`src/rtl/mem_port_arbiter.sv`:
```
// Two-requester arbiter (instruction fetch, data access) in front of a single-port memory.
// Round-robin grants; reads complete one cycle after the grant, writes complete in the grant cycle.
module mem_port_arbiter #(
  parameter int N = 32
) (
  input  logic         clk,
  input  logic         rst,
  input  logic         ena,
  input  logic         if_req,
  input  logic [N-1:0] if_addr,
  output logic         if_gnt,
  output logic         if_rd_valid,
  output logic [N-1:0] if_rd_data,
  input  logic         d_req,
  input  logic         d_we,
  input  logic [N-1:0] d_addr,
  input  logic [N-1:0] d_wr_data,
  output logic         d_gnt,
  output logic         d_rd_valid,
  output logic [N-1:0] d_rd_data,
  output logic [N-1:0] mem_addr,
  output logic [N-1:0] mem_wr_data,
  output logic         mem_wr_ena,
  input  logic [N-1:0] mem_rd_data,
  output logic [15:0]  stall_count
);

  // state   | meaning
  // IDLE    | may grant one requester this cycle
  // RD_WAIT | memory returning read data for rd_owner_d; no grants
  localparam logic [0:0] IDLE    = 1'b0;
  localparam logic [0:0] RD_WAIT = 1'b1;

  logic [0:0]   state;
  logic         last_grant_d;
  logic         rd_owner_d;
  logic [N-1:0] if_rd_q;
  logic [N-1:0] d_rd_q;
  logic         stall;
  logic         rd_active;

  always_comb begin
    if_gnt = 1'b0;
    d_gnt  = 1'b0;
    if (!rst && state == IDLE && ena) begin
      if (if_req && d_req) begin
        if (last_grant_d) if_gnt = 1'b1;
        else              d_gnt  = 1'b1;
      end else if (if_req) begin
        if_gnt = 1'b1;
      end else if (d_req) begin
        d_gnt = 1'b1;
      end
    end
  end

  always_comb begin
    mem_addr    = '0;
    mem_wr_data = '0;
    mem_wr_ena  = 1'b0;
    if (if_gnt) begin
      mem_addr    = if_addr;
      mem_wr_data = d_wr_data;
    end else if (d_gnt) begin
      mem_addr    = d_addr;
      mem_wr_data = d_wr_data;
      mem_wr_ena  = d_we;
    end
  end

  // Read data goes straight through in the return cycle, then the captured copy is held.
  always_comb begin
    rd_active   = !rst && (state == RD_WAIT);
    if_rd_valid = rd_active && !rd_owner_d;
    d_rd_valid  = rd_active && rd_owner_d;
    if_rd_data  = '0;
    d_rd_data   = '0;
    if (!rst) begin
      if_rd_data = if_rd_valid ? mem_rd_data : if_rd_q;
      d_rd_data  = d_rd_valid  ? mem_rd_data : d_rd_q;
    end
  end

  assign stall = (if_req && !if_gnt) || (d_req && !d_gnt);

  always_ff @(posedge clk) begin
    if (rst) begin
      state        <= IDLE;
      last_grant_d <= 1'b1;
      rd_owner_d   <= 1'b0;
      if_rd_q      <= '0;
      d_rd_q       <= '0;
      stall_count  <= '0;
    end else begin
      case (state)
        IDLE: begin
          if (if_gnt) begin
            last_grant_d <= 1'b0;
            rd_owner_d   <= 1'b0;
            state        <= RD_WAIT;
          end else if (d_gnt) begin
            last_grant_d <= 1'b1;
            if (!d_we) begin
              rd_owner_d <= 1'b1;
              state      <= RD_WAIT;
            end
          end
        end
        default: begin
          if (rd_owner_d) d_rd_q  <= mem_rd_data;
          else            if_rd_q <= mem_rd_data;
          state <= IDLE;
        end
      endcase
      if (stall && stall_count != 16'hFFFF) stall_count <= stall_count + 16'd1;
    end
  end

endmodule

```
`config.mk`:
```
export PLATFORM = ihp-sg13g2
export DESIGN_NAME = mem_port_arbiter
export DESIGN_NICKNAME = d
export VERILOG_FILES = /design/src/rtl/mem_port_arbiter.sv
export SDC_FILE = /design/constraint.sdc
export NUM_CORES = 1
export LEC_CHECK = 0
export CAP_MARGIN = 20
export CORE_UTILIZATION = 34
export DETAILED_ROUTE_END_ITERATION = 10
export DONT_BUFFER_PORTS = 1
export GPL_TIMING_DRIVEN = 0
export SYNTH_ARGS = -nofsm -noshare
export SYNTH_HDL_FRONTEND = slang
export SYNTH_SLANG_ARGS = --single-unit
```
`constraint.sdc`:
```
create_clock -name clk -period 1.3 [get_ports clk]
set_input_delay 0.26 -clock clk [delete_from_list [all_inputs] [get_ports clk]]
set_output_delay 0.26 -clock clk [all_outputs]
set_load 0.02 [all_outputs]
```
`ihp-sg13g2_excerpts/config.mk`:
```
# Excerpt of ihp-sg13g2/config.mk
# The design's config.mk overrides what is set with ?=.
export DONT_USE_CELLS += \
sg13g2_lgcp_1 \
sg13g2_sighold \
sg13g2_slgcp_1 \
sg13g2_dfrbp_2
export IO_PLACER_V ?= Metal2
export IO_PLACER_H ?= Metal3
export CORE_MARGIN ?= 17.5
export PLACE_DENSITY ?= 0.65
export MIN_ROUTING_LAYER    ?= Metal2
export MAX_ROUTING_LAYER    ?= Metal5
```
`ihp-sg13g2_excerpts/tech.lef`:
```
# Excerpt of ihp-sg13g2/lef/sg13g2_tech.lef
LAYER Metal2
  TYPE ROUTING ;
  DIRECTION VERTICAL ;
  PITCH 0.48 ;
  WIDTH 0.20 ;
END Metal2
LAYER Metal3
  TYPE ROUTING ;
  DIRECTION HORIZONTAL ;
  PITCH 0.42 ;
  WIDTH 0.20 ;
END Metal3
LAYER Metal4
  TYPE ROUTING ;
  DIRECTION VERTICAL ;
  PITCH 0.48 ;
  WIDTH 0.20 ;
END Metal4
LAYER Metal5
  TYPE ROUTING ;
  DIRECTION HORIZONTAL ;
  PITCH 0.42 ;
  WIDTH 0.20 ;
END Metal5
# Excerpt of ihp-sg13g2/lef/sg13g2_stdcell.lef
SITE CoreSite
  CLASS CORE ;
  SIZE 0.48 BY 3.78 ;
END CoreSite
```
`ihp-sg13g2_excerpts/setRC.tcl`:
```
# Excerpt of ihp-sg13g2/setRC.tcl
# kohm/um and pF/um, for estimates until the routed wires are extracted.
set_layer_rc -layer Metal2 -resistance 2.53519E-03 -capacitance 1.69121E-04
set_layer_rc -layer Metal3 -resistance 1.54329E-03 -capacitance 1.82832E-04
set_layer_rc -layer Metal4 -resistance 6.31424E-04 -capacitance 1.66454E-04
set_layer_rc -layer Metal5 -resistance 6.84051E-04 -capacitance 8.57431E-05
set_wire_rc -signal -resistance 2.07259E-03 -capacitance 1.73072E-04
set_wire_rc -clock -resistance 2.48603E-03 -capacitance 1.44812E-04
```
`ihp-sg13g2_excerpts/cells.lib`:
```
/* Parts of the Liberty data used for synthesis and timing (excerpt, values as in the source).
   Cells: for some kinds of gate, the type with the most total area after synthesis (run 1). Some
   cells of the worst setup path after layout (run 1) are included. Some of that path's arcs have
   their delay table, in full. Everything else is left out. */
/* ihp-sg13g2/lib/sg13g2_stdcell_typ_1p20V_25C.lib */
library (sg13g2_stdcell_typ_1p20V_25C) {
  delay_model : table_lookup;
  capacitive_load_unit (1,pf);
  leakage_power_unit : "1pW";
  time_unit : "1ns";
  voltage_unit : "1V";
  nom_temperature : 25;
  nom_voltage : 1.2;
  operating_conditions (sg13g2_stdcell_typ_1p20V_25C) {
    process : 1;
    temperature : 25;
    voltage : 1.2;
  }
  lu_table_template (TIMING_DELAY_7x7ds1) {
    variable_1 : input_net_transition;
    variable_2 : total_output_net_capacitance;
  }
  cell (sg13g2_a21oi_1) {
    area : 9.072;
    cell_leakage_power : 114.477;
    pin (Y) {
      direction : "output";
      function : "!((A1*A2)+B1)";
    }
    pin (A1) {
      direction : "input";
      capacitance : 0.00301392;
      rise_capacitance : 0.00298592;
      fall_capacitance : 0.00304192;
    }
    pin (A2) {
      direction : "input";
      capacitance : 0.00304949;
      rise_capacitance : 0.00309582;
      fall_capacitance : 0.00300316;
    }
    pin (B1) {
      direction : "input";
      capacitance : 0.00287829;
      rise_capacitance : 0.0029488;
      fall_capacitance : 0.00280779;
    }
  }
  cell (sg13g2_and3_2) {
    area : 12.7008;
    pin (X) {
      direction : "output";
      function : "(A*B*C)";
      timing () {
        related_pin : "A";
        timing_sense : positive_unate;
        timing_type : combinational;
        cell_rise (TIMING_DELAY_7x7ds1) {
          index_1 ("0.0186, 0.0966, 0.174, 0.3294, 0.6408, 1.263, 2.5074");
          index_2 ("0.001, 0.0468, 0.078, 0.1296, 0.216, 0.36, 0.6");
          values ( \
            "0.112059, 0.200639, 0.246412, 0.319318, 0.439846, 0.640213, 0.973337", \
            "0.146686, 0.235933, 0.281374, 0.354278, 0.474819, 0.675016, 1.0095", \
            "0.174149, 0.264959, 0.310535, 0.383487, 0.504246, 0.704452, 1.03868", \
            "0.216116, 0.310675, 0.356598, 0.429136, 0.549971, 0.750196, 1.08408", \
            "0.27672, 0.378962, 0.424422, 0.496783, 0.616523, 0.815565, 1.14877", \
            "0.358512, 0.476624, 0.524906, 0.5966, 0.716729, 0.914804, 1.24701", \
            "0.473982, 0.614811, 0.668613, 0.74054, 0.859876, 1.05875, 1.39216" \
          );
        }
      }
    }
    pin (A) {
      direction : "input";
      capacitance : 0.00255446;
      rise_capacitance : 0.00255073;
      fall_capacitance : 0.00255819;
    }
    pin (B) {
      direction : "input";
      capacitance : 0.00252396;
      rise_capacitance : 0.00257083;
      fall_capacitance : 0.00247709;
    }
    pin (C) {
      direction : "input";
      capacitance : 0.00252784;
      rise_capacitance : 0.00258596;
      fall_capacitance : 0.00246972;
    }
  }
  cell (sg13g2_buf_16) {
    area : 45.36;
    pin (X) {
      direction : "output";
      function : "A";
      timing () {
        related_pin : "A";
        timing_sense : positive_unate;
        timing_type : combinational;
        cell_rise (TIMING_DELAY_7x7ds1) {
          index_1 ("0.0186, 0.0966, 0.174, 0.3294, 0.6408, 1.263, 2.5074");
          index_2 ("0.001, 0.3744, 0.624, 1.0368, 1.728, 2.88, 4.8");
          values ( \
            "0.0559696, 0.129942, 0.174003, 0.246122, 0.366899, 0.567565, 0.901839", \
            "0.09361, 0.168776, 0.212744, 0.284899, 0.405533, 0.606663, 0.940961", \
            "0.118026, 0.195208, 0.238981, 0.311206, 0.431669, 0.632459, 0.966917", \
            "0.153532, 0.234971, 0.278392, 0.350112, 0.470125, 0.670778, 1.00496", \
            "0.20233, 0.294003, 0.336776, 0.408536, 0.527923, 0.72739, 1.06152", \
            "0.267844, 0.375442, 0.419163, 0.490642, 0.60992, 0.808407, 1.14129", \
            "0.357741, 0.487835, 0.534002, 0.609052, 0.728364, 0.926306, 1.25873" \
          );
        }
      }
    }
    pin (A) {
      direction : "input";
      capacitance : 0.0170499;
      rise_capacitance : 0.0173358;
      fall_capacitance : 0.016764;
    }
  }
  cell (sg13g2_dfrbpq_1) {
    area : 48.9888;
    cell_leakage_power : 510.516;
    pin (Q) {
      direction : "output";
      function : "IQ";
    }
    pin (CLK) {
      direction : "input";
      capacitance : 0.00276968;
      rise_capacitance : 0.00296935;
      fall_capacitance : 0.00253673;
    }
    pin (D) {
      direction : "input";
      capacitance : 0.00141962;
      rise_capacitance : 0.00140953;
      fall_capacitance : 0.00142972;
    }
    pin (RESET_B) {
      direction : "input";
      capacitance : 0.00508666;
      rise_capacitance : 0.00509659;
      fall_capacitance : 0.00507838;
    }
    ff (IQ,IQN) {
      clear : "RESET_B'";
      clocked_on : "CLK";
      next_state : "D";
    }
  }
  cell (sg13g2_nand2_1) {
    area : 7.2576;
    cell_leakage_power : 81.2456;
    pin (Y) {
      direction : "output";
      function : "!(A*B)";
    }
    pin (A) {
      direction : "input";
      capacitance : 0.00288593;
      rise_capacitance : 0.00292764;
      fall_capacitance : 0.00284422;
    }
    pin (B) {
      direction : "input";
      capacitance : 0.00297812;
      rise_capacitance : 0.00309603;
      fall_capacitance : 0.0028602;
    }
  }
  cell (sg13g2_nor2_2) {
    area : 10.8864;
    pin (Y) {
      direction : "output";
      function : "!(A+B)";
      timing () {
        related_pin : "A";
        timing_sense : negative_unate;
        timing_type : combinational;
        cell_rise (TIMING_DELAY_7x7ds1) {
          index_1 ("0.0186, 0.0966, 0.174, 0.3294, 0.6408, 1.263, 2.5074");
          index_2 ("0.001, 0.0234, 0.039, 0.0648, 0.108, 0.18, 0.3");
          values ( \
            "0.0393946, 0.106203, 0.15156, 0.226241, 0.351065, 0.55913, 0.905332", \
            "0.0627281, 0.136898, 0.183051, 0.258155, 0.383367, 0.591488, 0.938075", \
            "0.0745904, 0.16073, 0.209575, 0.286174, 0.411712, 0.620061, 0.966714", \
            "0.0886413, 0.198483, 0.254663, 0.338018, 0.468399, 0.678387, 1.02547", \
            "0.103554, 0.253653, 0.325128, 0.424193, 0.570256, 0.792368, 1.14477", \
            "0.12346, 0.326083, 0.422011, 0.551189, 0.728166, 0.984079, 1.36435", \
            "0.151259, 0.4223, 0.551574, 0.725507, 0.961217, 1.27751, 1.72753" \
          );
        }
      }
    }
    pin (A) {
      direction : "input";
      capacitance : 0.00580332;
      rise_capacitance : 0.0057576;
      fall_capacitance : 0.00584904;
    }
    pin (B) {
      direction : "input";
      capacitance : 0.00560432;
      rise_capacitance : 0.00575112;
      fall_capacitance : 0.00545751;
    }
  }
}
```
# After elaboration in Yosys (flattened, before gate mapping)
# Cells that the tools add are included.
[classes]
add_sub_neg = 1
n_eq_ne = 2
mux = 27
n_bitwise = 2
reduce_logical = 20
[op_table]
columns = ["op", "count"]
rows = [
  ["32-bit 2-to-1 mux", 8],
  ["1-bit 2-to-1 mux", 19],
  ["16-bit by 1-bit adder with 16-bit output, second input constant", 1],
  ["16-bit inequality test, second input constant", 1],
  ["1-bit logical AND", 9],
  ["2-bit AND reduction", 3],
  ["1-bit zero test", 4],
  ["3-bit AND reduction", 1],
  ["2-bit inequality test, second input constant", 1],
  ["1-bit NOT", 2],
  ["2-bit nonzero test", 1],
  ["2-bit OR reduction", 1],
  ["1-bit logical OR", 1],
]
[word_totals]
register_bits = 83

# Depth between registers and ports, before layout
# Gate-level depths: netlist (run 1).
[logic_depth]
ltp_word = 8
depth_mapped = 9
depth_no_buf = 5

# Worst setup path before layout (run 1)
# No wires, ideal clock.
[synth_timing]
kind = "in2out"
from = "input port rst"
to = "output port mem_wr_data[10]"
arrival_time_ns = 1.130
t_required_ns = 1.040
setup_slack_ns = -0.090
stages = 9
cell_sequence = "buf_2 nor2_1 and2_1 and3_1 buf_8 or2_1 buf_8 buf_8 and2_1"
[synth_between]
elab_chain_cells = 6
word_cells_on_any_way = 7
classes_between = "mux: 4; reduce/logical: 3"
[synth_lines]
columns = ["element", "line_no", "rtl"]
rows = [
  ["from (decl)", "7", "input logic rst,"],
  ["1-bit zero test (*)", "n/a", ""],
  ["1-bit logical AND (*) (2 in a row)", "45", "if (!rst && state == IDLE && ena) begin"],
  ["1-bit 2-to-1 mux", "45", ""],
  ["32-bit 2-to-1 mux", "64", "end else if (d_gnt) begin"],
  ["32-bit 2-to-1 mux (*)", "61", "if (if_gnt) begin"],
  ["to (decl)", "22", "output logic [N-1:0] mem_wr_data,"],
]
# Every way passes the cells marked *; elsewhere a longest branch is shown, timed or not.

# Final worst setup path (run 1)
[layout_timing]
from = "register state"
to = "output port mem_wr_data[6]"
[layout_between]
elab_chain_cells = 6
word_cells_on_any_way = 7
classes_between = "mux: 4; bitwise: 1; reduce/logical: 2"
[layout_lines]
columns = ["element", "line_no", "rtl"]
rows = [
  ["from (decl)", "34", "logic [0:0] state;"],
  ["from (signal assigned)", "88", "state <= IDLE;"],
  ["from (signal assigned)", "100", "state <= RD_WAIT;"],
  ["from (signal assigned)", "105", "state <= RD_WAIT;"],
  ["1-bit NOT (no line) (*)", "n/a", ""],
  ["1-bit logical AND (*) (2 in a row)", "45", ""],
  ["1-bit 2-to-1 mux", "45", ""],
  ["32-bit 2-to-1 mux", "64", ""],
  ["32-bit 2-to-1 mux (*)", "61", ""],
]
# Marks and branches as above.

# Use of the excerpt's cells after synthesis (run 1)
[synth_cell_usage]
columns = ["cell", "count", "area_um2"]
rows = [
  ["dfrbpq_1", 83, 4066.1],
  ["a21oi_1", 135, 1224.7],
  ["nand2_1", 139, 1008.8],
  ["types not in the excerpt (29)", 222, 2114.4],
  ["all cells", 579, 8414.0],
]

# Slew, load and delay along the final worst setup path (run 1)
# Loads are pin plus wire capacitance. Wire resistance can move a delay away from a plain table lookup.
[layout_path_start]
kind = "reg2out"
launch_clock_arrival_ns = 0.2920
[layout_path_arcs]
columns = ["cell", "pins", "edge_in_out", "wire_delay_in_ns", "input_slew_ns", "fanout", "load_cap_pF", "cell_delay_ns", "out_arrival_ns"]
rows = [
  ["dfrbpq_2", "CLK -> Q", "rise -> fall", 0.0000, 0.0284, 4, 0.0242, 0.2026, 0.4946],
  ["nor2_2", "A -> Y", "fall -> rise", 0.0009, 0.0497, 2, 0.0098, 0.0761, 0.5716],
  ["and2_2", "A -> X", "rise -> rise", 0.0002, 0.0584, 3, 0.0131, 0.1213, 0.6930],
  ["and3_2", "A -> X", "rise -> rise", 0.0002, 0.0444, 3, 0.0184, 0.1571, 0.8503],
  ["or2_1", "A -> X", "rise -> rise", 0.0002, 0.0614, 1, 0.0106, 0.1052, 0.9556],
  ["buf_8", "A -> X", "rise -> rise", 0.0001, 0.0526, 4, 0.0598, 0.0952, 1.0510],
  ["buf_16", "A -> X", "rise -> rise", 0.0008, 0.0426, 3, 0.0274, 0.0727, 1.1245],
  ["buf_16", "A -> X", "rise -> rise", 0.0004, 0.0218, 8, 0.0284, 0.0628, 1.1877],
  ["and2_2", "B -> X", "rise -> rise", 0.0001, 0.0210, 1, 0.0279, 0.1327, 1.3205],
]
[layout_path_end]
arrival_time_ns = 1.3212
t_required_ns = 1.0400
setup_slack_ns = -0.2812

==> impl_metrics.tcl, run 1 <==
set metrics [dict create \
    core_region_mm2 0.0243 \
    worst_setup_hold_path_clk_slew_ns 0.03 \
    route.vias.total 5274 \
    sequential_fraction_of_the_synthesis_area_pct 48.3 \
    antenna-diode-count 0 \
    drt-vias-per-instance 5.85 \
    detail_route.first_pass.iterations 4 \
    design.portCount 283 \
    fanout_violations 1 \
    finalHoldWorstSlack_ns 0.0821 \
    worstPathRequired_ns 1.04 \
    cellLeakagePower_nw 798 \
    grt_remaining_overflow 0 \
    cts_buffers 17 \
    worst_pin_slew_ns 0.303 \
    post_synth.cell_area_avg_um2 14.5 \
    cellPowerDensity_mw_per_mm2 513 \
    grt_start_max_net_pins 17 \
    type_of_the_worst_setup_path "register to primary output" \
    ys_seq_elements 83 \
    path_max_fanout 8 \
    finalWirelength_um 29100 \
    max-slew-margin-rel_pct 87.9 \
    areaGrowthSynthToFinish_pct 63.6 \
    layout_common_cells "177 x buf_1, 102 x nand2_2, 83 x tiehi" \
    postSynthCellCount 579 \
    worstSetupEndpointType "primary output" \
    total_power_mw 7.06 \
    detailedRoute.firstIterationViolations 441 \
    run_status "complete, but fails checks" \
    core.rowCount 41 \
    gpl.final_weighted_congestion 0.788 \
    violations "max-fanout violations, negative setup slack" \
    postRouteAntennaNets 0 \
    hpwlAfterDp_um 20800 \
    htree_levels 4 \
    finalCritPeriodShare_pct 122 \
    antenna_found_initial 0 \
    period_minus_slack_ns 1.58 \
    final.setup_skew_ns 0.00438 \
    place.port_buffers 0 \
    grt_pass1_vias 5136 \
    dieHeight_um 192 \
    first_pass_grt_wire_length_um 41900 \
    cts_hold_buf 0 \
    insertion_delay_ns 0.30 \
    holdCritPathClass "primary input to register" \
    yosysUniqueCellTypes 32 \
    final_common_cell "buf_1" \
    nFillCells 1238 \
    clock_tree_from_tritoncts "built" \
    critPathArrivalTime_ns 1.32 \
    numClockSinks 83 \
    chipWidth_um 192 \
    layout-drive-gt1-share_pct 38.6 \
    rsz0062_at_grt "yes" \
    cts-root-buf "buf_8" \
    drv_cap 0 \
    die_area_mm2 0.0370 \
    ff2ff_setup_slack_ns -0.23 \
    achievable-frequency_ghz 0.632 \
    route.detailed.wl_per_inst_um 32.3 \
    post-route-worst-setup-slack_ns -0.281 \
    taps 0 \
    setup_viol_count_final 140 \
    ir_worst_vdd_mv 10.5 \
    nets 1024 \
    mappedNetlistArea_mm2 0.00842 \
    track_usage_pct 10.3 \
    clk_path_buf_depth 2 \
    post-route-drc-count 0 \
    floorplan.initialDensity_pct 34.6 \
    start_kind "register" \
    final-max-slew-violation-count 0 \
    setup_total_negative_slack_ns -24.15 \
    yosys_warnings 1 \
    finalHoldViolCount 0 \
]
routing by layer:
layer	wire length (um)	up-vias	global-route usage [%]	part of all wire [%]
Metal4	1410	0	0.386	4.9
Metal1	-	2568	-	-
Metal2	15100	2479	26.6	52
Metal5	0	-	0	0
Metal3	12600	227	15.5	43
metrics by stage:
| step | instance area, um^2 | worst slack, ns | utilization, % | std cells |
|---|---|---|---|---|
| after detailed placement | 9400 | -0.465 | 38.7 | 693 |
| after global routing | 13800 | -0.364 | 56.6 | 901 |
| after global placement | 9170 | -0.121 | 37.7 | 661 |
| after floorplan | 9170 | -0.00373 | - | 661 |
| final | 13800 | -0.281 | 56.6 | 901 |
| after CTS | 13200 | -0.249 | 54.1 | 884 |
path summary, 6_finish.rpt:
kind                                      start        endpoint  cells after the start
worst min register to register      if_rd_q[22]     if_rd_q[22]                      2
worst min-delay path            mem_rd_data[30]     if_rd_q[30]                      2
worst max-delay path                      state  mem_wr_data[6]                      8
worst max register to register            state      d_rd_q[15]                     16
final cells by class:
cell class	count	area, um^2	area share, %
multi-input combinational	415	4490	32.6
buffer	43	1020	7.38
clock buffer	17	749	5.44
timing repair buffer	213	2510	18.3
inverter	34	243	1.77
clock inverter	13	70.8	0.514
sequential	83	4080	29.6
tie	83	602	4.37
sequential cells by signal, indices dropped and copies added (netlist names):
signal,flops
if_rd_q,32
rd_owner_d,1
d_rd_q,32
last_grant_d,1
state,1
stall_count,16
worst max-delay path, stage by stage (launching register included):
cell and delay [ns]:
dfrbpq_2 0.20, nor2_2 0.08, and2_2 0.12, and3_2 0.16
or2_1 0.11, buf_8 0.10, buf_16 0.07, buf_16 0.06
and2_2 0.13
Yosys cell counts:
cell type / n / area (um^2)
nor4_1: 2 / 21.8
nand2_2: 1 / 10.9
buf_1: 30 / 218
mux2_1: 2 / 36.3
nor2_1: 16 / 116
nand2b_1: 2 / 18.1
a21oi_1: 135 / 1220
buf_8: 6 / 142
a21o_1: 1 / 12.7
buf_4: 3 / 43.5
dfrbpq_1: 83 / 4070
tiehi: 1 / 7.26
and4_1: 3 / 43.5
inv_1: 34 / 185
and2_1: 38 / 345
o21ai_1: 4 / 36.3
nand3_1: 6 / 54.4
buf_2: 7 / 63.5
nor3_1: 4 / 36.3
nor4_2: 2 / 43.5
nand2_1: 139 / 1010
xnor2_1: 4 / 58.1
a22oi_1: 32 / 347
or3_2: 1 / 14.5
or2_1: 1 / 9.07
or3_1: 2 / 25.4
xor2_1: 2 / 29.0
a221oi_1: 1 / 14.5
nor2b_1: 8 / 72.6
and3_1: 4 / 50.8
nand4_1: 4 / 43.5
nor3_2: 1 / 16.3
what timing repair did:
item                       in CTS  in global routing
setup buffers                 166                 12
setup endpoints to repair     141                153
pin swaps                     157                 77
gates resized for setup       313                 60
gates cloned                    0                  0
kinds of logic after synthesis:
family | Yosys count | synth area share [%]
buf+inv | 80 | 7.74
xor+xnor | 6 | 1.04
mux | 2 | 0.431
simple gates | 234 | 22.9
flops | 83 | 48.3
other cells | 1 | 0.0863
compound gates | 173 | 19.4
report_power, final:
| part | internal [mW] | switching (mW) |
|---|---|---|
| registers | 3.53 | 0.0284 |
| clock network | 1.87 | 0.893 |
| logic | 0.338 | 0.400 |
| total | 5.74 | 1.32 |
No activity file was read; power rests on OpenSTA's default activity.
==> inputs of run 2 (changes only) <==
==> constraint.sdc (replaced) <==
create_clock -name clk -period 1.8 [get_ports clk]
set_input_delay 0.36 -clock clk [delete_from_list [all_inputs] [get_ports clk]]
set_output_delay 0.36 -clock clk [all_outputs]
set_load 0.02 [all_outputs]
==> impl_metrics.tcl, run 2 (synthesized netlist as in run 1, its figures left out) <==
set metrics [dict create \
    critPathArrivalTime_ns 1.38 \
    final.setup_skew_ns 0.0185 \
    nFillCells 1500 \
    setup_viol_count_final 0 \
    start_kind "register" \
    grt_pass1_vias 4388 \
    drv_cap 0 \
    insertion_delay_ns 0.30 \
    hpwlAfterDp_um 20300 \
    final-max-slew-violation-count 0 \
    track_usage_pct 8.72 \
    post-route-drc-count 0 \
    clock_tree_from_tritoncts "built" \
    cellInternalPower_mw 4.01 \
    postRouteAntennaNets 0 \
    worst_pin_slew_ns 0.313 \
    cp_num_cells 9 \
    worstPathRequired_ns 1.44 \
    cellPowerDensity_mw_per_mm2 459 \
    max-slew-margin-rel_pct 87.5 \
    post-route-worst-setup-slack_ns 0.0567 \
    nets 859 \
    r2r-end "stall_count[12]" \
    worst_path_dominant_cell_family "buffers and inverters" \
    route.detailed.wl_per_inst_um 33.3 \
    clockPowerShare_pct 40.5 \
    sw_frac_of_total_pct 18.1 \
    final_cell_count_no_fill 736 \
    numClockSinks 83 \
    path_max_fanout 8 \
    taps 0 \
    netSwitchingPower_uw 888 \
    route.vias.total 4346 \
    period_minus_slack_ns 1.74 \
    run_status "complete, but fails checks" \
    place.detailed.instances 700 \
    type_of_the_worst_setup_path "register to primary output" \
    layout_common_cells "139 x nand2_1, 88 x a21oi_1, 83 x tiehi" \
    share_comb_of_total_power_pct 7.2 \
    design.portCount 283 \
    place.port_buffers 0 \
    cts_buffers 17 \
    critPathMaxStageDelay_ns 0.20 \
    cts_hold_buf 0 \
    clk_path_buf_depth 2 \
    grt_start_max_net_pins 17 \
    hold_depth 2 \
    antenna_found_initial 0 \
    finalHoldViolCount 0 \
    biggest_registers_after_layout "d_rd_q: 32 flops, if_rd_q: 32 flops, stall_count: 16 flops" \
    finalWirelength_um 24500 \
    htree_levels 4 \
    detailedRoute.firstIterationViolations 193 \
    core.rowCount 41 \
    achievable-frequency_ghz 0.574 \
    worst_hold_startpoint "mem_rd_data[27]" \
    floorplan.initialDensity_pct 34.6 \
    cellLeakagePower_nw 907 \
    core_region_mm2 0.0243 \
    cp_common_cell "buf_2" \
    min_delay_worst_endpoint "if_rd_q[27]" \
    reg2reg_depth 5 \
    first_pass_grt_wire_length_um 34800 \
    grt_remaining_overflow 0 \
    die_area_mm2 0.0370 \
    violations "max-fanout violations" \
    detail_route.first_pass.iterations 4 \
    finalCritPeriodShare_pct 96.8 \
    areaGrowthSynthToFinish_pct 26.9 \
    ff2ff_setup_slack_ns 0.45 \
    worstSetupEndpointType "primary output" \
    total_buffers_and_inverters_traversed_by_the_critical_path 5 \
    timing.critical_path.slowest_stage_cell "dfrbpq_2" \
    dieHeight_um 192 \
    drt-vias-per-instance 5.90 \
    ir_worst_vdd_mv 4.80 \
    finalHoldWorstSlack_ns 0.177 \
    seq_power_share_pct 52.3 \
    cts-root-buf "buf_8" \
    worst_setup_hold_path_clk_slew_ns 0.03 \
    final_common_cell "nand2_1" \
    place_ws_ns -0.332 \
    fanout_violations 1 \
    chipWidth_um 192 \
    holdCritPathClass "primary input to register" \
    gpl.final_weighted_congestion 0.739 \
    layout-drive-gt1-share_pct 20.9 \
    regToRegStartpoint "stall_count[0]" \
    crit_path_cell_trace "nor2_2 -> and2_2 -> and3_2 -> buf_8 -> buf_1 -> buf_2 -> buf_2 -> a22oi_1 -> inv_1" \
    antenna-diode-count 0 \
]
[run 2: changes by cell type in the layout (fill, tap and decap cells not counted), moves of 19 or more]
cell	delta
a21oi_1	+19
a21oi_2	-19
buf_1	-127
buf_16	-30
nand2_1	+101
nand2_2	-101
[run 2: how the worst max path moves through the flow]
stage	start	end	slack, ns
floorplan	rst	mem_wr_data[10]	0.21
global placement	rst	mem_addr[8]	0.03
detailed placement	rst	mem_addr[8]	-0.33
CTS	state	if_rd_data[5]	0.00007
global route	state	mem_addr[16]	-0.005
finish	state	mem_addr[18]	0.06
[run 2: final cells by class]
class / instances / area (um^2) / area share, %
clock buffer: 17 / 749 / 7.02
buffer: 44 / 455 / 4.26
tie: 83 / 602 / 5.64
timing repair buffer: 47 / 526 / 4.93
clock inverter: 13 / 70.8 / 0.663
sequential: 83 / 4070 / 38.1
inverter: 34 / 212 / 1.99
multi-input combinational: 415 / 4000 / 37.4
[run 2: stage by stage]
stage	power [mW]	cell area [um^2]	utilization (%)	setup TNS (ns)
after global routing	5.05	10700	43.9	-0.00880
after CTS	4.92	10500	43.0	0
after detailed placement	2.90	9290	38.2	-12.30
after global placement	2.88	9010	37.0	0
after floorplan	2.81	9010	-	0
final	4.90	10700	43.9	0
[run 2: power groups by stage]
| stage | combinational (mW) | sequential (mW) | clock [mW] |
|---|---|---|---|
| 3_3_place_gp | 0.291 | 2.59 | 0 |
| 3_5_place_dp | 0.311 | 2.59 | 0 |
| 2_1_floorplan | 0.230 | 2.58 | 0 |
| 6_report | 0.355 | 2.56 | 1.99 |
| 5_1_grt | 0.387 | 2.56 | 2.10 |
| 4_1_cts | 0.338 | 2.56 | 2.02 |
[run 2: timing repair]
item / 4_1_cts / 5_1_grt
pin swaps: 12 / 12
setup endpoints to repair: 107 / 105
setup buffers: 3 / 5
hold endpoints to repair: 0 / 0
resized for setup: 95 / 44
[run 2: routing by layer]
| layer | vias up | routed length [um] | track usage [%] | share of wire (%) |
|---|---|---|---|---|
| Metal1 | 2229 | - | - | - |
| Metal2 | 2024 | 11700 | 20.0 | 48 |
| Metal3 | 93 | 12200 | 15.2 | 50 |
| Metal4 | 0 | 672 | 0.0723 | 2.7 |
| Metal5 | - | 0 | 0 | 0 |
==> inputs of run 3 (changes only) <==
--- a/config.mk
+++ b/config.mk
@@ -6,10 +6,11 @@
 export NUM_CORES = 1
 export LEC_CHECK = 0
 export CAP_MARGIN = 20
-export CORE_UTILIZATION = 34
+export CORE_UTILIZATION = 60
 export DETAILED_ROUTE_END_ITERATION = 10
 export DONT_BUFFER_PORTS = 1
 export GPL_TIMING_DRIVEN = 0
+export PLACE_DENSITY = 0.79
 export SYNTH_ARGS = -nofsm -noshare
 export SYNTH_HDL_FRONTEND = slang
 export SYNTH_SLANG_ARGS = --single-unit
==> impl_metrics.tcl, run 3 (synthesized netlist as in run 1, its figures left out) <==
set metrics [dict create \
    dieHeight_um 153 \
    core_region_mm2 0.0134 \
    worst_pin_slew_ns 0.332 \
    numClockSinks 83 \
    worstSetupEndpointType "primary output" \
    cellInternalPower_mw 3.37 \
    holdCritPathClass "primary input to register" \
    grt_remaining_overflow 0 \
    track_usage_pct 12.8 \
    taps 0 \
    finalCritPeriodShare_pct 98.8 \
    chipWidth_um 153 \
    period_minus_slack_ns 1.78 \
    place.port_buffers 0 \
    design.portCount 283 \
    postRouteAntennaNets 0 \
    cts_buffers 17 \
    clk_path_buf_depth 2 \
    detailedRoute.firstIterationViolations 317 \
    fanout_violations 1 \
    insertion_delay_ns 0.34 \
    htree_levels 4 \
    path_max_fanout 8 \
    hpwlAfterDp_um 18700 \
    worstPathRequired_ns 1.44 \
    share_comb_of_total_power_pct 9.3 \
    start_kind "register" \
    layout_common_cells "139 x nand2_1, 83 x a21oi_1, 83 x tiehi" \
    floorplan.initialDensity_pct 62.8 \
    run_status "complete, but fails checks" \
    nFillCells 545 \
    achievable-frequency_ghz 0.562 \
    cellPowerDensity_mw_per_mm2 390 \
    drt-vias-per-instance 6.18 \
    biggest_registers_after_layout "d_rd_q: 32 flops, if_rd_q: 32 flops, stall_count: 16 flops" \
    max-slew-margin-rel_pct 86.7 \
    worst_setup_hold_path_clk_slew_ns 0.04 \
    antenna_found_initial 0 \
    antenna-diode-count 0 \
    detailroute.wirelength.metal3_um 10200 \
    critPathArrivalTime_ns 1.42 \
    ir_worst_vdd_mv 6.55 \
    final_util_pct 79.2 \
    areaGrowthSynthToFinish_pct 26.0 \
    worst_hold_startpoint "mem_rd_data[13]" \
    first_pass_grt_wire_length_um 33700 \
    final-max-slew-violation-count 0 \
    nets 862 \
    sw_frac_of_total_pct 18.5 \
    setup_viol_count_final 0 \
    die_area_mm2 0.0235 \
    finalHoldViolCount 0 \
    route.vias.total 4569 \
    grt_start_max_net_pins 17 \
    netSwitchingPower_uw 765 \
    layout-drive-gt1-share_pct 22.3 \
    cellLeakagePower_nw 249 \
    core.rowCount 30 \
    grt_pass1_vias 4546 \
    cts-root-buf "buf_4" \
    route.detailed.wl_per_inst_um 32.0 \
    seq_power_share_pct 61.8 \
    final.setup_skew_ns 0.00872 \
    finalWirelength_um 23600 \
    rsz0062_at_grt "yes" \
    routedLengthmetal2_um 12300 \
    regToRegStartpoint "stall_count[1]" \
    type_of_the_worst_setup_path "register to primary output" \
    critical_path.startpoint "state" \
    clockPowerShare_pct 28.9 \
    clock_tree_from_tritoncts "built" \
    detail_route.first_pass.iterations 7 \
    gpl.final_weighted_congestion 0.754 \
    finalHoldWorstSlack_ns 0.141 \
    final_common_cell "nand2_1" \
    metal4_wirelength_um 1110 \
    post-route-drc-count 0 \
    drv_cap 0 \
    violations "max-fanout violations" \
    cts_hold_buf 0 \
    setup_total_negative_slack_ns 0 \
]
[run 3: critical path, cell delays in order (launching register included)]
cell and delay, ns:
dfrbpq_2 0.20, nor2_2 0.09, and2_2 0.13, and3_2 0.16, or2_1 0.12, buf_8 0.11
buf_16 0.08, buf_16 0.06, and2_2 0.14
[run 3: path summary, 6_finish.rpt]
kind                                        end  slack, ns  depth (start not counted)
worst max-delay path            mem_wr_data[16]       0.02                          8
worst min-delay path                if_rd_q[13]       0.14                          2
worst max register to register  stall_count[12]       0.46                          5
worst min register to register      if_rd_q[13]       0.30                          2
[run 3: stage by stage]
stage | setup WS (ns) | instance area, um^2 | std cells | power (mW)
floorplan | 0.210 | 9010 | 661 | 2.81
global placement | 0.0629 | 9010 | 661 | 2.86
detailed placement | -0.245 | 9240 | 693 | 2.89
CTS | -0.00492 | 9990 | 724 | 4.09
global route | -0.0666 | 10600 | 739 | 4.27
finish | 0.0209 | 10600 | 739 | 4.14
[run 3: area by class of cell]
class	instances	area, um^2	share of cell area, %
plain buffers	44	557	5.26
multi-input cells	415	4020	37.9
tie cells	83	602	5.68
flip-flops and latches	83	4070	38.4
inverters	34	229	2.16
clock buffers	17	392	3.70
clock inverters	13	70.8	0.668
repair buffers	50	659	6.21
[run 3: metal layers]
metal   GRT usage [%]  share of wire (%)
Metal2           32.8                 52
Metal3           19.3                 43
Metal4          0.716                4.7
Metal5              0                  0
[run 3: power by group through the flow]
stage	Clock [mW]	Combinational (mW)	Sequential [mW]
finish	1.19	0.385	2.56
global route	1.30	0.416	2.56
floorplan	0	0.230	2.58
CTS	1.21	0.318	2.56
detailed placement	0	0.300	2.59
global placement	0	0.278	2.59
[run 3: what timing repair did]
action / in CTS / in global routing
endpoints found under the setup margin: 107 / 113
setup buffers: 1 / 10
resized for setup: 59 / 105
pin swaps: 1 / 37
